**src/rtl/axi_stream_mux_scheduler.sv**
```systemverilog
// Packet-aware round-robin scheduler for a registered AXI-stream mux.
// Holds the mux select for one whole packet, with a beat-limit watchdog.
module axi_stream_mux_scheduler #(
  parameter int N_INPUTS   = 5,
  parameter int ADDR_WIDTH = 3,
  parameter int MAX_BEATS  = 256,
  parameter int CNT_WIDTH  = 16
) (
  input  logic                  clock,
  input  logic                  reset,
  input  logic                  enable,
  input  logic [N_INPUTS-1:0]   request,
  input  logic                  out_valid,
  input  logic                  out_ready,
  input  logic                  out_last,
  output logic [ADDR_WIDTH-1:0] address,
  output logic [N_INPUTS-1:0]   grant,
  output logic                  active,
  output logic                  overrun
);

  typedef enum logic [1:0] {
    IDLE   = 2'd0,
    SETTLE = 2'd1,
    BUSY   = 2'd2
  } state_t;

  state_t                state;
  logic [ADDR_WIDTH-1:0] last_grant;
  logic [CNT_WIDTH-1:0]  beats;

  logic                  win_found;
  logic [ADDR_WIDTH-1:0] win_idx;
  logic [ADDR_WIDTH-1:0] pos;

  logic                  beat;
  logic [CNT_WIDTH-1:0]  beats_nxt;
  logic                  limit_hit;

  // Round-robin search: first requester above last_grant, wrapping.
  always_comb begin
    win_found = 1'b0;
    win_idx   = '0;
    pos       = '0;
    for (int k = 1; k <= N_INPUTS; k++) begin
      pos = ADDR_WIDTH'((int'(last_grant) + k) % N_INPUTS);
      if (!win_found && request[pos]) begin
        win_found = 1'b1;
        win_idx   = pos;
      end
    end
  end

  // Beat detection, saturating count and watchdog limit.
  always_comb begin
    beat      = out_valid & out_ready;
    beats_nxt = (&beats) ? beats : beats + 1'b1;
    limit_hit = (MAX_BEATS != 0) &&
                (beats_nxt == CNT_WIDTH'(MAX_BEATS));
  end

  // Scheduler FSM with registered outputs.
  always_ff @(posedge clock) begin
    if (reset) begin
      state      <= IDLE;
      address    <= '0;
      grant      <= '0;
      active     <= 1'b0;
      overrun    <= 1'b0;
      beats      <= '0;
      last_grant <= ADDR_WIDTH'(N_INPUTS - 1);
    end else begin
      overrun <= 1'b0;
      unique case (state)
        IDLE: begin
          if (enable && win_found) begin
            address    <= win_idx;
            grant      <= N_INPUTS'(1) << win_idx;
            active     <= 1'b1;
            last_grant <= win_idx;
            beats      <= '0;
            state      <= SETTLE;
          end
        end
        SETTLE: begin
          state <= BUSY;
        end
        BUSY: begin
          if (beat) begin
            beats <= beats_nxt;
            if (out_last || limit_hit) begin
              grant   <= '0;
              active  <= 1'b0;
              overrun <= ~out_last;
              state   <= IDLE;
            end
          end
        end
        default: begin
          state  <= IDLE;
          grant  <= '0;
          active <= 1'b0;
        end
      endcase
    end
  end

endmodule

```
**config.mk**
```make
export PLATFORM = asap7
export DESIGN_NAME = axi_stream_mux_scheduler
export DESIGN_NICKNAME = d
export VERILOG_FILES = /design/src/rtl/axi_stream_mux_scheduler.sv
export SDC_FILE = /design/constraint.sdc
export NUM_CORES = 1
export LEC_CHECK = 0
export ABC_AREA = 1
export ABC_CLOCK_PERIOD_IN_PS = 781
export BUFFER_PORTS_ARGS = -buffer_cell BUFx4_ASAP7_75t_R
export CAP_MARGIN = 0
export CORE_MARGIN = 3
export CORE_UTILIZATION = 55
export CORNER = TC
export CTS_BUF_LIST = BUFx4_ASAP7_75t_R BUFx8_ASAP7_75t_R
export CTS_CLUSTER_DIAMETER = 8
export DETAILED_ROUTE_END_ITERATION = 8
export PLACE_DENSITY = 0.72
export SLEW_MARGIN = 10
export SYNTH_ARGS = -nofsm -noshare
export SYNTH_HDL_FRONTEND = slang
export SYNTH_SLANG_ARGS = --single-unit
```
**constraint.sdc**
```tcl
# times in ps, capacitances in fF
create_clock -name clock -period 781 [get_ports clock]
set_input_delay 78.1 -clock clock [delete_from_list [all_inputs] [get_ports clock]]
set_output_delay 78.1 -clock clock [all_outputs]
set_load 0.5 [all_outputs]
```
**asap7_excerpts/config.mk**
```make
# Excerpt of asap7/config.mk
# A value set with ?= is a default, which the design's own settings replace.
export DONT_USE_CELLS          = *x1p*_ASAP7* *xp*_ASAP7*
export DONT_USE_CELLS          += SDF* ICG*
export PLACE_DENSITY ?= 0.60
export MIN_ROUTING_LAYER       ?= M2
export MIN_CLK_ROUTING_LAYER   ?= M4
export MAX_ROUTING_LAYER       ?= M7
```
**asap7_excerpts/tech.lef**
```lef
# Excerpt of asap7/lef/asap7_tech_1x_201209.lef
LAYER M2
  TYPE ROUTING ;
  DIRECTION HORIZONTAL ;
  WIDTH 0.018 ;
  PITCH 0.045 0.036 ;
END M2
LAYER M3
  TYPE ROUTING ;
  DIRECTION VERTICAL ;
  PITCH 0.036 ;
  WIDTH 0.018 ;
END M3
LAYER M4
  TYPE ROUTING ;
  DIRECTION HORIZONTAL ;
  PITCH 0.048 ;
  WIDTH 0.024 ;
END M4
LAYER M5
  TYPE ROUTING ;
  DIRECTION VERTICAL ;
  PITCH 0.048 ;
  WIDTH 0.024 ;
END M5
LAYER M6
  TYPE ROUTING ;
  DIRECTION HORIZONTAL ;
  PITCH 0.064 ;
  WIDTH 0.032 ;
END M6
LAYER M7
  TYPE ROUTING ;
  DIRECTION VERTICAL ;
  PITCH 0.064 ;
  WIDTH 0.032 ;
  TYPE ROUTING ;
  DIRECTION VERTICAL ;
END M7
# Excerpt of asap7/lef/asap7sc7p5t_28_R_1x_220121a.lef
SITE asap7sc7p5t
  CLASS CORE ;
  SIZE 0.054 BY 0.270 ;
END asap7sc7p5t
```
**asap7_excerpts/setRC.tcl**
```tcl
# Excerpt of asap7/setRC.tcl
# Resistance in kohm and capacitance in fF, per um of wire. Final timing uses extracted values instead.
set_layer_rc -layer M2 -resistance 4.62311E-02 -capacitance 1.84542E-01
set_layer_rc -layer M3 -resistance 3.63251E-02 -capacitance 1.53955E-01
set_layer_rc -layer M4 -resistance 2.03083E-02 -capacitance 1.89434E-01
set_layer_rc -layer M5 -resistance 1.93005E-02 -capacitance 1.71593E-01
set_layer_rc -layer M6 -resistance 1.18619E-02 -capacitance 1.76146E-01
set_layer_rc -layer M7 -resistance 1.25311E-02 -capacitance 1.47030E-01
set_wire_rc -signal -resistance 3.23151E-02 -capacitance 1.73323E-01
set_wire_rc -clock -resistance 5.13971E-02 -capacitance 1.44549E-01
```
**asap7_excerpts/cells.lib**
```liberty
/* Excerpt of the cell library that the flow read, with its values unchanged. It holds, for a
   selection of cell families, the type with the most instances after synthesis of run 1. Some cells
   of the worst setup path after synthesis of run 1 are included. Delay tables are given for some
   arcs of that path. Units and nominal conditions, the same in each file, are given once. Other
   cells, attributes and tables are omitted. */
/* asap7/lib/NLDM/asap7sc7p5t_INVBUF_RVT_TT_nldm_220122.lib.gz */
library (asap7sc7p5t_INVBUF_RVT_TT_nldm_211120) {
  delay_model : table_lookup;
  capacitive_load_unit (1,ff);
  leakage_power_unit : "1pW";
  time_unit : "1ps";
  voltage_unit : "1V";
  nom_temperature : 25;
  nom_voltage : 0.7;
  operating_conditions (PVT_0P7V_25C) {
    process : 1;
    temperature : 25;
    voltage : 0.7;
  }
  lu_table_template (delay_template_7x7_x1) {
    variable_1 : input_net_transition;
    variable_2 : total_output_net_capacitance;
  }
  cell (BUFx6f_ASAP7_75t_R) {
    area : 0.1458;
    pin (Y) {
      direction : output;
      function : "A";
      timing () {
        related_pin : "A";
        timing_sense : positive_unate;
        timing_type : combinational;
        cell_fall (delay_template_7x7_x1) {
          index_1 ("5, 10, 20, 40, 80, 160, 320");
          index_2 ("2.88, 5.76, 11.52, 23.04, 46.08, 92.16, 184.32");
          values ( \
            "15.8558, 18.1043, 21.8641, 28.5753, 41.4033, 66.7055, 117.228", \
            "17.6858, 19.9362, 23.7036, 30.4251, 43.2495, 68.5685, 119.083", \
            "21.2604, 23.4789, 27.2467, 33.9522, 46.7578, 72.028, 122.543", \
            "27.2737, 29.6023, 33.501, 40.2615, 53.0502, 78.4474, 128.971", \
            "35.5785, 38.1133, 42.1747, 49.1103, 61.9839, 87.2891, 137.748", \
            "46.8189, 49.6562, 54.0969, 61.3466, 74.2953, 99.6163, 150.213", \
            "62.2754, 65.5446, 70.569, 78.3292, 91.6669, 116.761, 167" \
          );
        }
      }
    }
    pin (A) {
      direction : input;
      capacitance : 1.20287;
    }
  }
  cell (INVx1_ASAP7_75t_R) {
    area : 0.04374;
    leakage_power () {
      value : 51.1588;
    }
    pin (Y) {
      direction : output;
      function : "!A";
    }
    pin (A) {
      direction : input;
      capacitance : 0.619928;
    }
  }
}
/* asap7/lib/NLDM/asap7sc7p5t_SIMPLE_RVT_TT_nldm_211120.lib.gz */
library (asap7sc7p5t_SIMPLE_RVT_TT_nldm_211120) {
  lu_table_template (delay_template_7x7_x1) {
    variable_1 : input_net_transition;
    variable_2 : total_output_net_capacitance;
  }
  cell (NAND2x1_ASAP7_75t_R) {
    area : 0.08748;
    leakage_power () {
      value : 91.2355;
    }
    pin (Y) {
      direction : output;
      function : "(!A) + (!B)";
    }
    pin (A) {
      direction : input;
      capacitance : 0.990183;
    }
    pin (B) {
      direction : input;
      capacitance : 0.990331;
    }
  }
  cell (NAND2x2_ASAP7_75t_R) {
    area : 0.1458;
    pin (Y) {
      direction : output;
      function : "(!A) + (!B)";
      timing () {
        related_pin : "A";
        timing_sense : negative_unate;
        timing_type : combinational;
        cell_fall (delay_template_7x7_x1) {
          index_1 ("5, 10, 20, 40, 80, 160, 320");
          index_2 ("1.44, 2.88, 5.76, 11.52, 23.04, 46.08, 92.16");
          values ( \
            "7.44226, 9.55739, 13.724, 22.0059, 38.5354, 71.5759, 137.668", \
            "8.75903, 10.8969, 15.0795, 23.3684, 39.9211, 72.9752, 139.046", \
            "10.524, 13.0343, 17.5274, 25.8367, 42.3793, 75.4706, 141.546", \
            "13.0704, 16.1821, 21.4643, 30.6183, 47.2899, 80.4041, 146.417", \
            "16.0607, 20.2998, 27.0578, 38.0637, 56.6664, 90.0525, 155.718", \
            "18.7953, 24.8894, 34.2498, 48.8534, 71.4222, 108.513, 175.372", \
            "19.6311, 28.3298, 41.7867, 62.012, 92.0841, 137.895, 212.646" \
          );
        }
      }
    }
    pin (A) {
      direction : input;
      capacitance : 1.92205;
    }
    pin (B) {
      direction : input;
      capacitance : 2.03952;
    }
  }
  cell (NOR2x1_ASAP7_75t_R) {
    area : 0.08748;
    leakage_power () {
      value : 82.0628;
    }
    pin (Y) {
      direction : output;
      function : "(!A * !B)";
    }
    pin (A) {
      direction : input;
      capacitance : 1.00136;
    }
    pin (B) {
      direction : input;
      capacitance : 1.01718;
    }
  }
  cell (NOR2x2_ASAP7_75t_R) {
    area : 0.1458;
    pin (Y) {
      direction : output;
      function : "(!A * !B)";
      timing () {
        related_pin : "B";
        timing_sense : negative_unate;
        timing_type : combinational;
        cell_fall (delay_template_7x7_x1) {
          index_1 ("5, 10, 20, 40, 80, 160, 320");
          index_2 ("1.44, 2.88, 5.76, 11.52, 23.04, 46.08, 92.16");
          values ( \
            "7.57852, 10.0167, 14.8267, 24.2517, 43.0262, 80.4816, 155.398", \
            "9.17407, 11.6296, 16.5004, 25.9813, 44.7766, 82.1907, 157.094", \
            "11.8038, 14.945, 20.0166, 29.4381, 48.2054, 85.619, 160.568", \
            "15.4181, 19.7415, 26.3428, 36.6075, 55.2911, 92.6431, 167.442", \
            "20.3562, 26.1443, 35.2838, 48.8873, 69.9344, 107.437, 181.927", \
            "27.1927, 35.0518, 47.4939, 66.1956, 94.2054, 136.107, 210.979", \
            "36.7279, 47.3142, 63.9741, 89.743, 127.333, 184.934, 269.099" \
          );
        }
      }
    }
    pin (A) {
      direction : input;
      capacitance : 1.93079;
    }
    pin (B) {
      direction : input;
      capacitance : 2.05083;
    }
  }
}
```
# Cells and area after synthesis of run 1, for the excerpt's cell types
# synth_cell_usage
cell	count	area_um2
INVx1	63	2.756
NOR2x1	49	4.287
NAND2x1	37	3.237
NAND2x2	5	0.729
NOR2x2	4	0.583
BUFx6f	3	0.437
types not in the excerpt (25)	209	29.073
all cells	370	41.101

# Slew, load and delay along the worst setup path after synthesis of run 1
# OpenSTA, ideal clock, no wires.
# synth_path_start
kind	reg-to-reg
launch_clock_arrival_ps	0.0
# synth_path_arcs
cell	arc	edges	in_slew_ps	load_cap_fF	cell_delay_ps
DFFHQNx1	CLK -> QN	rise -> fall	0.0	2.18	53.1
BUFx6f	A -> Y	fall -> fall	30.1	9.78	29.2
XOR2x2	A -> Y	fall -> rise	16.3	11.20	57.4
NOR2x2	B -> Y	rise -> fall	54.2	1.72	18.1
OAI21x1	A1 -> Y	fall -> rise	20.3	3.29	25.4
NAND2x2	B -> Y	rise -> fall	36.8	1.95	14.0
AOI21x1	A2 -> Y	fall -> rise	16.1	3.93	25.8
NAND2x2	A -> Y	rise -> fall	40.9	5.57	21.2
NOR3x2	A -> Y	fall -> rise	26.1	3.24	18.8
AOI21x1	A2 -> Y	rise -> fall	26.0	2.99	19.3
NAND2x2	B -> Y	fall -> rise	26.3	7.98	29.6
NAND2x2	B -> Y	rise -> fall	42.5	4.06	20.0
INVx3	A -> Y	fall -> rise	23.7	7.95	21.2
AO21x1	A1 -> Y	rise -> rise	28.1	0.53	20.4
AND2x2	B -> Y	rise -> rise	10.1	0.56	18.9
# synth_path_end
arrival_ps	392.4
required_time_ps	762.8
slack_ps	370.4

==> results.yml, run 1 <==
placement:
  dp_hpwl_um: 661.2
  dp_cells: 444
  port_buffers: 20
  place_congestion: 0.5996
finish:
  final-seq-area_um2: 8.456
  diodes: 0
  fin_cells: 452
  final_nets: 400
  multi_input_area_um2: 28.74
  final_layout_size_suffix_gt1_frac: 0.1897
  fill_cells: 412
  areaGrowthSynthToFinish_pct: 9.401
critical_path:
  worst_ep_arrival_time_ps: 583
  cp-start-kind: "flip-flop"
  cp-startpoint: "last_grant[2]"
  required_ps: 825
  endpoint_kind: "flip-flop"
  worstSetupPathType: "flip-flop to flip-flop"
  regToRegSetupSlack_ps: 242
  r2r_start: "last_grant[2]"
  crit_path_max_fanout: 13
global_route:
  grt_pass1_wl_mm: 1.346
  grt_overflow_total: 0
  grt_use_total: 0.04763
  grt_max_degree: 23
  grt_pass1_vias: 2818
clock_network:
  cts.sinks: 29
  cts_buffer_depth: 2
  hold_buffers: 0
  root_buffer: "BUFx4"
  path_clk_slew_ps: 21
  cts_tree: "built"
  postCtsSetupRepairBufs: 0
  cts_resized: 0
  cts_buffers: 5
  clk_latency_ps: 55
  htree_num_levels: 2
power_and_ir_drop:
  powerDensity_nw_per_um2: 9141
  p_leak_nw: 35.73
  ir_drop_v: 0.002205
die:
  die-height_um: 14.64
  die_w_um: 14.64
  initial_core_util: 0.5719
  ios: 21
  die-area_um2: 214.4
  rows: 31
  placeableCoreArea_um2: 71.86
yosys:
  synth_top_area_cell: "DFFHQNx1"
  synth_area_per_cell_um2: 0.1111
  synthDistinctLibCells: 31
  synth.top_cell.area_share: 0.2057
  synth_nets: 381
  synth.area.top_cells: "DFFHQNx1 21%, NOR2x1 10%, AOI21x1 10%, OAI21x1 8.2%, NAND2x1 7.9%"
  syn-instance-count: 370
  syn_area_um2: 41.10
  ys_ff_latch: 29
  synth_warnings: 1
  synth-seq-area-share: 0.2057
detailed_routing:
  dr_total_vias: 3033
  detail-route-antenna-nets: 0
  via_per_inst: 6.710
  post_drt_wl_per_cell_um: 1.794
  drc: 0
  drt_wl_total_um: 811
  drt_pass1_iterations: 4
  drt-initial-drc-count: 60
sta:
  fin_skew_ps: 3.121
  fmax_mhz: 1856
  rsz0062_at_grt: "false"
  drv_slew: 0
  setup_violations: 0
  max-slew-margin-rel: 0.5532
  min_period_over_period: 0.6898
  final_hold_viol_count: 0
  tightest_slew_ps: 143.0
  fin_setup_tns_ps: 0
  min_period_ps: 538.7
outcome:
  outcome: "complete, no violations"
run:
  maxCapViolCount: 0
worst_hold_path:
  hp-class: "primary input to flip-flop"
  hold_path_startpoint: "out_last"
[cell families (layout without fill, tap and decap cells)]
group	count (synthesis)	in the layout	share of synthesized area
and+or+nand+nor	150	150	0.3703
AOI/OAI and AO/OA	106	106	0.2934
buffers and inverters	76	96	0.09507
DFF	29	29	0.2057
xor gates and xnor gates	9	9	0.03547
[area by class of cell]
type / instances / share of cell area
Tap cell: 62 / 0.04021
Clock buffer: 7 / 0.01751
Timing Repair Buffer: 20 / 0.04540
Inverter: 68 / 0.06809
Multi-Input combinational cell: 265 / 0.6391
Sequential cell: 29 / 0.1881
Clock inverter: 1 / 0.001621
[critical path, stage by stage, from the launching register on]
cell and delay (ps):
DFFHQNx1 114, INVx2 53, NOR2x2 35, NOR2x2 27, NAND2x1 21, INVx1 15, OAI21x1 15, OAI21x1 18
NAND2x2 25, NOR3x2 22, AOI21x1 26, NAND2x2 28, NAND2x2 45, INVx3 33, AOI21x1 18, OA21x2 24
[cells in the mapped netlist, drive strengths merged]
library cell and n:
INV 68, NOR2 53, NAND2 42, AOI21 36, DFFHQN 29, OAI21 29
AO21 26, AND2 13, NAND3 12, AND3 9, BUF 8, AOI211 7
XOR2 7, NOR3 6, AND4 5, OA21 5, OR3 5, OA211 2
OR2 2, OR4 2, XNOR2 2, AO31 1, OR5 1
[layout by cell type (no fill, tap or decap), drive strengths merged, types with 6 or more instances in the layout]
cell type,netlist,layout
AND2,13,13
BUF,8,27
DFFHQN,29,29
NOR2,53,53
INV,68,69
OAI21,29,29
AND3,9,9
NAND2,42,42
NOR3,6,6
AO21,26,26
AOI21,36,36
NAND3,12,12
AOI211,7,7
XOR2,7,7
[power breakdown]
part	internal (W)	switching, W
logic	0.000103	0.000193
registers	0.0000628	0.0000165
clock network	0.0000186	0.0000166
[metrics by stage]
step	utilization	power [W]	setup WS (ps)	hold slack (ps)	cell area, um2
global placement	0.6137	0.0003767	255.6	62.69	44.10
floorplan	-	0.0003485	370.4	59.77	41.10
finish	0.6257	0.0004110	242.3	52.40	44.96
CTS	0.6257	0.0004124	247.4	52.41	44.96
global route	0.6257	0.0004298	221.9	53.44	44.96
detailed placement	0.6137	0.0003783	243.5	61.77	44.10
[routing by layer]
layer | GRT usage | up-vias | routed length (um)
M7 | 0 | - | 0
M6 | 0 | 0 | 0
M5 | 0.01200 | 0 | 22
M4 | 0.02213 | 21 | 101
M3 | 0.08525 | 170 | 354
M2 | 0.1127 | 1609 | 333
M1 | - | 1233 | -
[registers in the layout, summed over array words and instances, names as in the netlist]
register and flops:
last_grant 1, address 3, grant 5, active 1, beats 16, state 2, overrun 1
[worst paths after layout]
path               to  depth (start not counted)
min reg2reg  beats[0]                          1
max          beats[2]                         15
max reg2reg  beats[2]                         15
min           overrun                          3
Power figures use the tool's default switching activity.
==> run 2, diff against run 1 <==
- ABC_CLOCK_PERIOD_IN_PS: 781 -> 444
- PLACE_DENSITY: 0.72 -> 0.75
- clock period: 781 -> 444 ps (I/O delays scaled with it)
==> results.yml, run 2 (synthesis gave the netlist of run 1 again) <==
sta:
  fin_skew_ps: 3.195
  min_period_over_period: 0.9701
  fin_setup_tns_ps: 0
  drv_slew: 0
  final_hold_viol_count: 0
  fmax_mhz: 2322
  max-slew-margin-rel: 0.7697
  rsz0062_at_grt: "false"
  setup_violations: 0
  tightest_slew_ps: 73.69
  min_period_ps: 430.7
critical_path:
  cp-start-kind: "flip-flop"
  endpoint_kind: "flip-flop"
  worstSetupPathType: "flip-flop to flip-flop"
  crit_path_max_fanout: 8
  required_ps: 485
  worst_ep_arrival_time_ps: 471
global_route:
  grt_use_total: 0.04747
  grt_max_degree: 23
  grt_pass1_wl_mm: 1.357
  grt_overflow_total: 0
  grt_pass1_vias: 2953
finish:
  final_nets: 417
  areaGrowthSynthToFinish_pct: 13.30
  reg.largest.list: "beats: 16 flops, grant: 5 flops, address: 3 flops"
  final_layout_size_suffix_gt1_frac: 0.2266
  fill_cells: 410
  diodes: 0
  largest_reg_flops: 16
  finish.utilization: 0.6480
  final_cell_mix: "63 x INVx1, 48 x NOR2x1, 37 x NAND2x1"
  top_register: "beats"
  layout_commonest_cell: "INVx1"
power_and_ir_drop:
  ir_drop_v: 0.004463
  p_leak_nw: 38.14
  powerDensity_nw_per_um2: 16600
detailed_routing:
  post_drt_wl_per_cell_um: 1.776
  drt-initial-drc-count: 72
  drt_pass1_iterations: 3
  drc: 0
  detail-route-antenna-nets: 0
  dr_total_vias: 3114
  drt_wl_total_um: 831
  via_per_inst: 6.654
clock_network:
  cts_buffers: 5
  cts_tree: "built"
  clk_latency_ps: 55
  path_clk_slew_ps: 19
  cts_buffer_depth: 2
  htree_num_levels: 2
  root_buffer: "BUFx4"
  cts.sinks: 29
worst_hold_path:
  hp-class: "primary input to flip-flop"
placement:
  place_congestion: 0.5903
  port_buffers: 20
  dp_hpwl_um: 675.2
die:
  rows: 31
  die-area_um2: 214.4
  initial_core_util: 0.5719
  ios: 21
  die-height_um: 14.64
  die_w_um: 14.64
  placeableCoreArea_um2: 71.86
outcome:
  outcome: "complete, no violations"
run:
  maxCapViolCount: 0
## run 2: metal layers
layer	routed length, um	share of wire	vias to the layer above	GRT usage
M1	-	-	1266	-
M2	298	0.36	1689	0.09852
M3	415	0.50	148	0.09714
M4	97	0.12	11	0.02250
M5	19	0.023	0	0.01125
M6	0	0	0	0
M7	0	0	-	0
## run 2: worst max-delay path: stages (launching register included)
cell and delay (ps):
DFFHQNx2 85, XOR2x2 63, BUFx3 30, AO21x1 20, AOI21x1 13, OAI21x1 24
NAND2x2 23, NOR3x2 21, AOI21x1 20, NAND2x2 19, BUFx3 29, INVx1 22
OR3x1 33, AOI21x1 12
## run 2: worst paths after layout
kind | from | to | slack (ps) | cells past startpoint
max | last_grant[2] | beats[7] | 13 | 13
min reg2reg | beats[0] | beats[0] | 63 | 1
max reg2reg | last_grant[2] | beats[7] | 13 | 13
min | out_last | overrun | 21 | 3
## run 2: timing repair
| action | CTS | global route |
|---|---|---|
| pin swaps | 0 | 3 |
| setup buffers | 0 | 9 |
| cloned | 0 | 0 |
| endpoints found under the setup margin | 15 | 15 |
| hold buffers | 0 | 0 |
| resized for setup | 1 | 4 |
## run 2: stage by stage
stage,instances,instance area [um2],setup slack [ps],total power (W),hold WS [ps]
finish,468,46.57,13.25,0.0007730,21.18
global route,468,46.57,0.5951,0.0008025,19.52
CTS,459,45.66,2.192,0.0007383,19.55
detailed placement,452,44.86,-10.14,0.0006804,62.26
global placement,452,44.86,-0.4629,0.0006731,62.06
floorplan,370,41.10,33.36,0.0006131,43.96
## run 2: cell type report
cell class	count	area (um2)	area share
multi-input cells	265	28.80	0.6183
flip-flops and latches	29	8.471	0.1819
clock buffers	7	0.7873	0.01691
well taps	62	1.808	0.03882
repair buffers	37	3.616	0.07765
inverters	68	3.091	0.06637
## run 2: where the power goes
part	total [W]	switching, W	leakage [nW]	internal (W)
sequential	0.000128	0.0000171	6.50	0.000111
combinational	0.000586	0.000367	30.7	0.000219
clock	0.0000594	0.0000276	0.955	0.0000318
==> run 3, diff against run 2 <==
- REMOVE_ABC_BUFFERS: default -> 1
==> results.yml, run 3 (synthesis gave the netlist of run 1 again) <==
finish:
  final-seq-area_um2: 8.471
  layout_commonest_cell: "INVx1"
  final_cell_mix: "63 x INVx1, 48 x NOR2x1, 37 x NAND2x1"
  diodes: 0
  largest_reg_flops: 16
  final_nets: 421
  fin_cells: 473
  final_layout_size_suffix_gt1_frac: 0.2360
  multi_input_area_um2: 28.80
  stdcell_area_um2: 46.99
  top_register: "beats"
  areaGrowthSynthToFinish_pct: 14.33
  reg.largest.list: "beats: 16 flops, grant: 5 flops, address: 3 flops"
  fill_cells: 400
critical_path:
  crit_path_max_fanout: 12
  cp-start-kind: "flip-flop"
  worst_ep_arrival_time_ps: 465
  worstSetupPathType: "flip-flop to flip-flop"
  crit_slowest_cell: "DFFHQNx2"
  regToRegSetupSlack_ps: 20
  crit_family: "simple AND/OR/NAND/NOR gates"
  crit_buf_inv: 1
  required_ps: 485
  endpoint_kind: "flip-flop"
  cp.depth: 13
  path_cells: "XOR2x2, NOR2x2, OAI21x1, NAND2x2, AOI21x1, NAND2x2, NOR3x2, AOI21x1, NAND2x2, NAND2x2, BUFx6f, AND2x2, AOI211x1"
  slowest_delay_ps: 79
  worstRegToRegCells: 13
  cpMostUsedCell: "NAND2x2"
sta:
  drv_slew: 0
  holdWs_ps: 17.71
  setup_violations: 0
  min_period_ps: 424.2
  fin_skew_ps: 4.442
  tightest_slew_ps: 73.17
  max-slew-margin-rel: 0.7713
  fmax_mhz: 2357
  min_period_over_period: 0.9554
  rsz0062_at_grt: "false"
  final_hold_viol_count: 0
  fin_ws_ps: 19.79
clock_network:
  root_buffer: "BUFx4"
  path_clk_slew_ps: 22
  clk_latency_ps: 56
  cts.sinks: 29
  cts_tree: "built"
  cts_buffer_depth: 2
  htree_num_levels: 2
  cts_buffers: 5
detailed_routing:
  dr_total_vias: 3037
  via_per_inst: 6.421
  detail-route-antenna-nets: 0
  post_drt_wl_per_cell_um: 1.712
  drt-initial-drc-count: 19
  drt_pass1_iterations: 3
  drt_wl_total_um: 810
  drc: 0
power_and_ir_drop:
  ir_drop_v: 0.004139
  p_leak_nw: 38.76
  total_power_w: 0.0007803
  powerDensity_nw_per_um2: 16610
global_route:
  grt_max_degree: 23
  grt_pass1_wl_mm: 1.328
  grt_overflow_total: 0
  grt_pass1_vias: 2829
  grt_use_total: 0.04677
placement:
  place_congestion: 0.5777
  dp_cells: 451
  port_buffers: 20
  placed_cell_area_um2: 44.78
  pre_cts_slack_ps: -15.80
  dp_hpwl_um: 650
die:
  initial_core_util: 0.5719
  placeableCoreArea_um2: 71.86
  die-area_um2: 214.4
  die-height_um: 14.64
  die_w_um: 14.64
  ios: 21
  rows: 31
run:
  maxCapViolCount: 0
outcome:
  outcome: "complete, no violations"
worst_hold_path:
  hp-class: "primary input to flip-flop"
  holdPathStages: 3
==> run 3: per-layer routing <==
layer,wire (um),GRT usage,vias up
M7,0,0,-
M6,0,0,0
M5,28,0.01518,0
M4,71,0.01033,13
M3,358,0.08259,135
M2,351,0.1189,1613
M1,-,-,1276
==> run 3: final timing paths <==
path                                 end           from
worst max-delay path            beats[0]  last_grant[2]
worst min-delay path             overrun       out_last
worst max register to register  beats[0]  last_grant[2]
worst min register to register  beats[0]       beats[0]
==> run 3: final cells by class <==
type / instances / share of cell area
clock buffers: 6 / 0.01458
clock inverters: 2 / 0.003413
flip-flops and latches: 29 / 0.1803
repair buffers: 41 / 0.08501
well taps: 62 / 0.03847
multi-input cells: 265 / 0.6128
inverters: 68 / 0.06547
==> run 3: report_power, final <==
part	leakage, nW	total (W)	internal (W)	switching, W
Sequential	6.50	0.000127	0.000111	0.0000160
Combinational	31.2	0.000594	0.000226	0.000368
Clock	1.01	0.0000597	0.0000298	0.0000300
Total	38.8	0.000780	0.000367	0.000413
==> run 3: stage by stage <==
stage | TNS [ps] | utilization
floorplan | -485.8 | -
global placement | -25.86 | 0.6230
detailed placement | -125.6 | 0.6230
CTS | 0 | 0.6437
global route | 0 | 0.6539
finish | 0 | 0.6539
==> run 3: timing repair <==
action	in CTS	in global routing
resized for setup	2	3
setup endpoints to repair	16	16
pin swaps	1	3
hold buffers	0	0
setup buffers	7	7
==> run 3: worst register-to-register path: cells and delay by family (launching register included) <==
kind                   cells  stage delay (ps)
XOR/XNOR                   1               60
AO/OA/AOI/OAI              4               91
flip-flops                 1               79
AND/OR/NAND/NOR            7              153
buffers and inverters      1               27
